--- src/rtl/sbus_arb.sv ---
// Two-requester SBUS arbiter: grants the bus, issues START/RQ/ADR, counts ACKN and
// DATA_VALID strobes, and returns read words, DONE or a timeout NXM. Bit [0] of the
// PDP-10 style fields [0:35]/[12:35] is the MSB here, so ADR[34:35] is ADR[1:0].
module sbus_arb #(
  parameter int unsigned TIMEOUT = 31
) (
  input  logic        CLK,
  input  logic        CROBAR_N,
  input  logic [1:0]  REQ,
  input  logic [3:0]  REQ_RQ0,
  input  logic [3:0]  REQ_RQ1,
  input  logic [23:0] REQ_ADR0,
  input  logic [23:0] REQ_ADR1,
  output logic [1:0]  GNT,
  output logic [1:0]  DONE,
  output logic [1:0]  NXM,
  output logic [1:0]  RD_VALID,
  output logic [35:0] RD_DATA,
  output logic [1:0]  RD_WO,
  output logic        PAR_ERR,
  output logic        START,
  output logic [3:0]  RQ,
  output logic [23:0] ADR,
  input  logic        ACKN,
  input  logic        DATA_VALID,
  input  logic [35:0] D,
  input  logic        DATA_PAR
);

  localparam int unsigned CW = $clog2(TIMEOUT + 1);
  // The START cycle is the first silent cycle, so NXM lands TIMEOUT cycles after START.
  localparam logic [CW-1:0] TO_LAST = CW'(TIMEOUT - 2);

  typedef enum logic [1:0] {
    S_IDLE   = 2'd0,
    S_START  = 2'd1,
    S_XFER   = 2'd2,
    S_FINISH = 2'd3
  } state_t;

  state_t        state_q, state_d;
  logic          win_q, win_d;
  logic          last_q, last_d;
  logic [2:0]    ack_left_q, ack_left_d;
  logic [2:0]    words_left_q, words_left_d;
  logic [1:0]    wo_q, wo_d;
  logic [CW-1:0] cnt_q, cnt_d;

  logic [1:0]    gnt_q, gnt_d;
  logic [1:0]    done_q, done_d;
  logic [1:0]    nxm_q, nxm_d;
  logic [1:0]    rd_valid_q, rd_valid_d;
  logic [35:0]   rd_data_q, rd_data_d;
  logic [1:0]    rd_wo_q, rd_wo_d;
  logic          par_err_q, par_err_d;
  logic          start_q, start_d;
  logic [3:0]    rq_q, rq_d;
  logic [23:0]   adr_q, adr_d;

  logic          pick;
  logic [3:0]    sel_rq;
  logic [23:0]   sel_adr;
  logic [1:0]    win_oh;
  logic          ack_hit;
  logic          data_hit;

  function automatic logic [2:0] pop4(input logic [3:0] m);
    return 3'(m[0]) + 3'(m[1]) + 3'(m[2]) + 3'(m[3]);
  endfunction

  always_comb begin
    state_d      = state_q;
    win_d        = win_q;
    last_d       = last_q;
    ack_left_d   = ack_left_q;
    words_left_d = words_left_q;
    wo_d         = wo_q;
    cnt_d        = cnt_q;
    gnt_d        = gnt_q;
    done_d       = 2'b00;
    nxm_d        = 2'b00;
    rd_valid_d   = 2'b00;
    rd_data_d    = rd_data_q;
    rd_wo_d      = rd_wo_q;
    par_err_d    = 1'b0;
    start_d      = 1'b0;
    rq_d         = rq_q;
    adr_d        = adr_q;
    pick         = 1'b0;
    sel_rq       = REQ_RQ0;
    sel_adr      = REQ_ADR0;
    win_oh       = win_q ? 2'b10 : 2'b01;
    ack_hit      = 1'b0;
    data_hit     = 1'b0;

    case (state_q)
      S_IDLE: begin
        gnt_d = 2'b00;
        if (|REQ) begin
          // On a tie the requester not served last wins.
          pick         = (REQ == 2'b11) ? ~last_q : REQ[1];
          sel_rq       = pick ? REQ_RQ1 : REQ_RQ0;
          sel_adr      = pick ? REQ_ADR1 : REQ_ADR0;
          win_d        = pick;
          last_d       = pick;
          rq_d         = sel_rq;
          adr_d        = sel_adr;
          ack_left_d   = pop4(sel_rq);
          words_left_d = pop4(sel_rq);
          wo_d         = sel_adr[1:0];
          gnt_d        = pick ? 2'b10 : 2'b01;
          if (sel_rq == 4'b0000) begin
            done_d  = pick ? 2'b10 : 2'b01;
            state_d = S_FINISH;
          end else begin
            start_d = 1'b1;
            state_d = S_START;
          end
        end
      end
      S_START: begin
        cnt_d   = '0;
        state_d = S_XFER;
      end
      S_XFER: begin
        ack_hit  = ACKN && (ack_left_q != 3'd0);
        data_hit = DATA_VALID && (words_left_q != 3'd0);
        if (ack_hit) ack_left_d = ack_left_q - 3'd1;
        if (data_hit) begin
          words_left_d = words_left_q - 3'd1;
          rd_valid_d   = win_oh;
          rd_data_d    = D;
          rd_wo_d      = wo_q;
          wo_d         = wo_q + 2'd1;
          par_err_d    = ~^{D, DATA_PAR};
        end
        if (ack_left_d == 3'd0 && words_left_d == 3'd0) begin
          done_d  = win_oh;
          state_d = S_FINISH;
        end else if (ACKN || DATA_VALID) begin
          cnt_d = '0;
        end else if (cnt_q == TO_LAST) begin
          nxm_d   = win_oh;
          gnt_d   = 2'b00;
          state_d = S_FINISH;
        end else begin
          cnt_d = cnt_q + CW'(1);
        end
      end
      S_FINISH: begin
        // Terminal cycle of every transaction; REQ is not sampled here, giving the dead cycle.
        gnt_d   = 2'b00;
        state_d = S_IDLE;
      end
      default: state_d = S_IDLE;
    endcase
  end

  always_ff @(posedge CLK or negedge CROBAR_N) begin
    if (!CROBAR_N) begin
      state_q      <= S_IDLE;
      win_q        <= 1'b0;
      last_q       <= 1'b1;
      ack_left_q   <= 3'd0;
      words_left_q <= 3'd0;
      wo_q         <= 2'd0;
      cnt_q        <= '0;
      gnt_q        <= 2'b00;
      done_q       <= 2'b00;
      nxm_q        <= 2'b00;
      rd_valid_q   <= 2'b00;
      rd_data_q    <= 36'd0;
      rd_wo_q      <= 2'd0;
      par_err_q    <= 1'b0;
      start_q      <= 1'b0;
      rq_q         <= 4'd0;
      adr_q        <= 24'd0;
    end else begin
      state_q      <= state_d;
      win_q        <= win_d;
      last_q       <= last_d;
      ack_left_q   <= ack_left_d;
      words_left_q <= words_left_d;
      wo_q         <= wo_d;
      cnt_q        <= cnt_d;
      gnt_q        <= gnt_d;
      done_q       <= done_d;
      nxm_q        <= nxm_d;
      rd_valid_q   <= rd_valid_d;
      rd_data_q    <= rd_data_d;
      rd_wo_q      <= rd_wo_d;
      par_err_q    <= par_err_d;
      start_q      <= start_d;
      rq_q         <= rq_d;
      adr_q        <= adr_d;
    end
  end

  assign GNT      = gnt_q;
  assign DONE     = done_q;
  assign NXM      = nxm_q;
  assign RD_VALID = rd_valid_q;
  assign RD_DATA  = rd_data_q;
  assign RD_WO    = rd_wo_q;
  assign PAR_ERR  = par_err_q;
  assign START    = start_q;
  assign RQ       = rq_q;
  assign ADR      = adr_q;

endmodule

--- config.mk ---
export PLATFORM = asap7
export DESIGN_NAME = sbus_arb
export DESIGN_NICKNAME = d
export VERILOG_FILES = /design/src/rtl/sbus_arb.sv
export SDC_FILE = /design/constraint.sdc
export NUM_CORES = 1
export LEC_CHECK = 0
export BUFFER_PORTS_ARGS = -buffer_cell BUFx2_ASAP7_75t_R
export CAP_MARGIN = 10
export CORE_MARGIN = 1
export CORE_UTILIZATION = 57
export CORNER = WC
export CTS_CLUSTER_SIZE = 24
export DETAILED_ROUTE_END_ITERATION = 8
export GPL_TIMING_DRIVEN = 0
export MAX_ROUTING_LAYER = M5
export PLACE_DENSITY = 0.87
export SYNTH_ARGS = -nofsm -noshare
export SYNTH_HDL_FRONTEND = slang
export SYNTH_SLANG_ARGS = --single-unit
--- constraint.sdc ---
# times in ps, capacitances in fF
create_clock -name CLK -period 930 [get_ports CLK]
set_clock_uncertainty 15 [all_clocks]
set_input_delay 0 -clock CLK [delete_from_list [all_inputs] [get_ports CLK]]
set_output_delay 0 -clock CLK [all_outputs]
set_load 5 [all_outputs]
==> impl_metrics.csv <==
group,metric,value,unit
outcome,outcome,"complete, no violations",
yosys,yosysSeqAreaShare,47.1,%
worst_setup_path,cp.required,986,ps
hold_path,hp-start,"D[28]",
drt,drtAntennaViolNets,0,
final_layout,final_area,116,sq um
worst_setup_path,crit_top_cell,"AO21x1",
sta,hold_viol,0,
yosys,synth_cell_type_count,28,
sta,setup_viol,0,
global_route,grt_usage,19.9,%
global_route,grt_pass1_vias,6804,
worst_setup_path,critPathMaxStageDelay,131,ps
yosys,synth_largest_area_cell,"DFFASRHQNx1",
yosys,synth.top_cell.area_share,47.1,%
power,leakage,1250,nW
global_route,grt_max_degree,42,
clock_tree,htree_levels,3,
clock_tree,post-cts-setup-buffer-count,0,
placement,port_buffers,174,
die,ios,175,
yosys,postSynthCellCount,548,
hold_path,hold-path-endpoint,"RD_DATA[28]",
global_route,grt_pass1_wl,3.45,mm
drt,drc_errors,0,
yosys,synth_seq_cells,93,
placement,place.gp.congestion,0.628,
die,core,129,sq um
clock_tree,cts_made_buffers,9,
power,power_density,5190,nW/um^2
worst_setup_path,path_cells,"OA21x2 > AND2x2 > AO21x1 > BUFx2 > BUFx3 > FAx1 > INVx1 > NAND2x1 > XOR2x2 > AO21x1 > AO21x1",
drt,wl_per_cell,2.52,um
clock_tree,cts_resized,0,
drt,dr_wl_m3,1.58,mm
yosys,yosys_warnings,1,
drt,dr_wl_m4,406,um
yosys,syn_area_per_cell,0.137,sq um
clock_tree,clk_pin_slew,45,ps
job,cap_viol_max_count,0,
hold_path,hold_depth,5,
placement,placed_cell_area,94.7,sq um
drt,firstDrtPassIters,4,
final_layout,final_cell_mix,"BUFx2 (467), INVx1 (119), DFFASRHQNx1 (93), TIEHIx1 (93), AO21x1 (58)",
worst_setup_path,startpoint_type,"register",
clock_tree,clockRootBuffer,"BUFx4",
worst_setup_path,r2r-start,"last_q",
worst_setup_path,critPathTopFamily,"compound AO/OA/AOI/OAI gates",
worst_setup_path,end_kind,"register",
clock_tree,hold_buffers,187,
clock_tree,clockBufferDepth,2,
drt,wl,2.99,mm
hold_path,hp-class,"primary input to register",
die,die-area,181,sq um
worst_setup_path,r2r_end,"ack_left_q[1]",
global_route,grt_overflow,0,
final_layout,layout.nets,1196,
sta,slew_viol_final,0,
placement,dp_hpwl,1.29,mm
drt,vias_per_cell,6.85,
worst_setup_path,reg2regPathDepth,11,
yosys,async_flop_share,100,%
yosys,syn-cell-area,74.9,sq um
drt,wl_m2,733,um
clock_tree,clock_latency,99,ps
drt,drt_iter0_drc,204,
clock_tree,cts_sinks,93,
die,rows,42,
drt,num_vias,8121,
worst_setup_path,critPathMaxFanout,8,
final_layout,layout_commonest_cell,"BUFx2",
sta,slew-limit-headroom,59.4,%
final_layout,diodes,0,
worst_setup_path,path_class,"register to register",
sta,min_period,634,ps
power,p_total,604,uW
sta,max_freq,1.58,GHz
yosys,synth_ff_type,"DFFASRHQNx1",
sta,tns,0,ps
worst_setup_path,r2r_slack,296,ps
die,die_w,13.5,um
final_layout,area_growth_syn_to_layout,55.4,%
clock_tree,cts_tree,"built",
worst_setup_path,crit_buf_inv,3,
worst_setup_path,arrival,690,ps
yosys,synth.area.top_cells,"DFFASRHQNx1 (47%), INVx1 (6.9%), AO21x1 (6.8%)",
die,die_h,13.5,um
sta,fin_crit_sh,68.1,%
worst_setup_path,critPathSlowestCell,"DFFASRHQNx1",
die,initial_core_util,58.0,%
sta,rsz0062_at_grt,"false",
final_layout,drive_above_1_share,57.3,%
power,ir_worst_vdd,0.00241,V
sta,tightest_slew,130,ps
## synth_stat cells, types with 4 or more instances
library cell / n
OAI21x1: 11
AOI21x1: 24
BUFx3: 4
AO21x1: 58
OA21x2: 21
OR3x1: 5
AND4x1: 4
NAND2x1: 33
AO22x1: 4
XNOR2x2: 30
INVx1: 119
XOR2x2: 6
DFFASRHQNx1: 93
OR4x1: 5
BUFx2: 24
AND2x2: 52
AND3x1: 10
OR2x2: 6
OA211x2: 25
## area by class of cell
type / instances / area [sq um]
sequential: 93 / 35.3
timing repair buffer: 445 / 33.0
multi-input combinational: 305 / 32.1
fill: 342 / 12.8
inverter: 120 / 5.26
tie: 93 / 4.07
tap: 84 / 2.45
buffer: 29 / 2.25
clock buffer: 15 / 1.98
clock inverter: 1 / 0.0729
## routing by layer
| layer | vias up | GRT usage, % | share of wire (%) |
|---|---|---|---|
| M3 | 1021 | 33.7 | 53 |
| M5 | 0 | 6.37 | 9.0 |
| M2 | 4175 | 29.4 | 25 |
| M1 | 2716 | - | - |
| M6 | 0 | - | 0 |
| M4 | 209 | 5.14 | 14 |
| M7 | - | - | 0 |
## worst min-delay path, delay by kind of cell
family,cells,cell delay (ps)
buffers and inverters,3,85
and+or+nand+nor,1,29
AOI/OAI and AO/OA,1,28
## sequential cells by signal, indices dropped and copies added, names as in the netlist, 2 cells and up
name	count
RD_WO	2
RQ	4
RD_VALID	2
words_left_q	3
RD_DATA	36
DONE	2
GNT	2
ADR	24
ack_left_q	3
cnt_q	5
wo_q	2
state_q	2
NXM	2
## stage by stage
stage                     std cells  setup WS, ps  util, %  hold WS [ps]
after global placement          898           351     72.8          47.5
after floorplan                 640           377        -         -57.8
after CTS                      1103           340     85.5         -57.5
after global routing           1185           290     90.1         -3.19
final                          1185           296     90.1        0.0799
after detailed placement        900           346     73.3        -0.755
## cell families (layout without fill, tap and decap cells)
logic type	Yosys count	count (layout)	synth area share [%]
xor+xnor	38	38	8.17
simple gates	120	120	14.3
flops	93	93	47.1
compound gates	146	146	20.1
fa+ha+maj	1	1	0.272
other cells	1	93	0.0584
buf+inv	149	610	10.0
## power breakdown
| group | switching (mW) | total [mW] | internal [mW] |
|---|---|---|---|
| Sequential | 0.0303 | 0.179 | 0.148 |
| Clock | 0.0335 | 0.0653 | 0.0317 |
| Combinational | 0.203 | 0.360 | 0.156 |
## how the worst max path moves through the flow
stage	startpoint	end	slack, ps	cells past startpoint
3_3_place_gp	last_q	words_left_q[1]	351	10
6_report	last_q	ack_left_q[1]	296	11
2_1_floorplan	last_q	words_left_q[1]	377	10
3_5_place_dp	last_q	words_left_q[1]	346	10
5_1_grt	last_q	words_left_q[1]	290	11
4_1_cts	last_q	words_left_q[1]	340	10
Power figures use the tool's default switching activity.
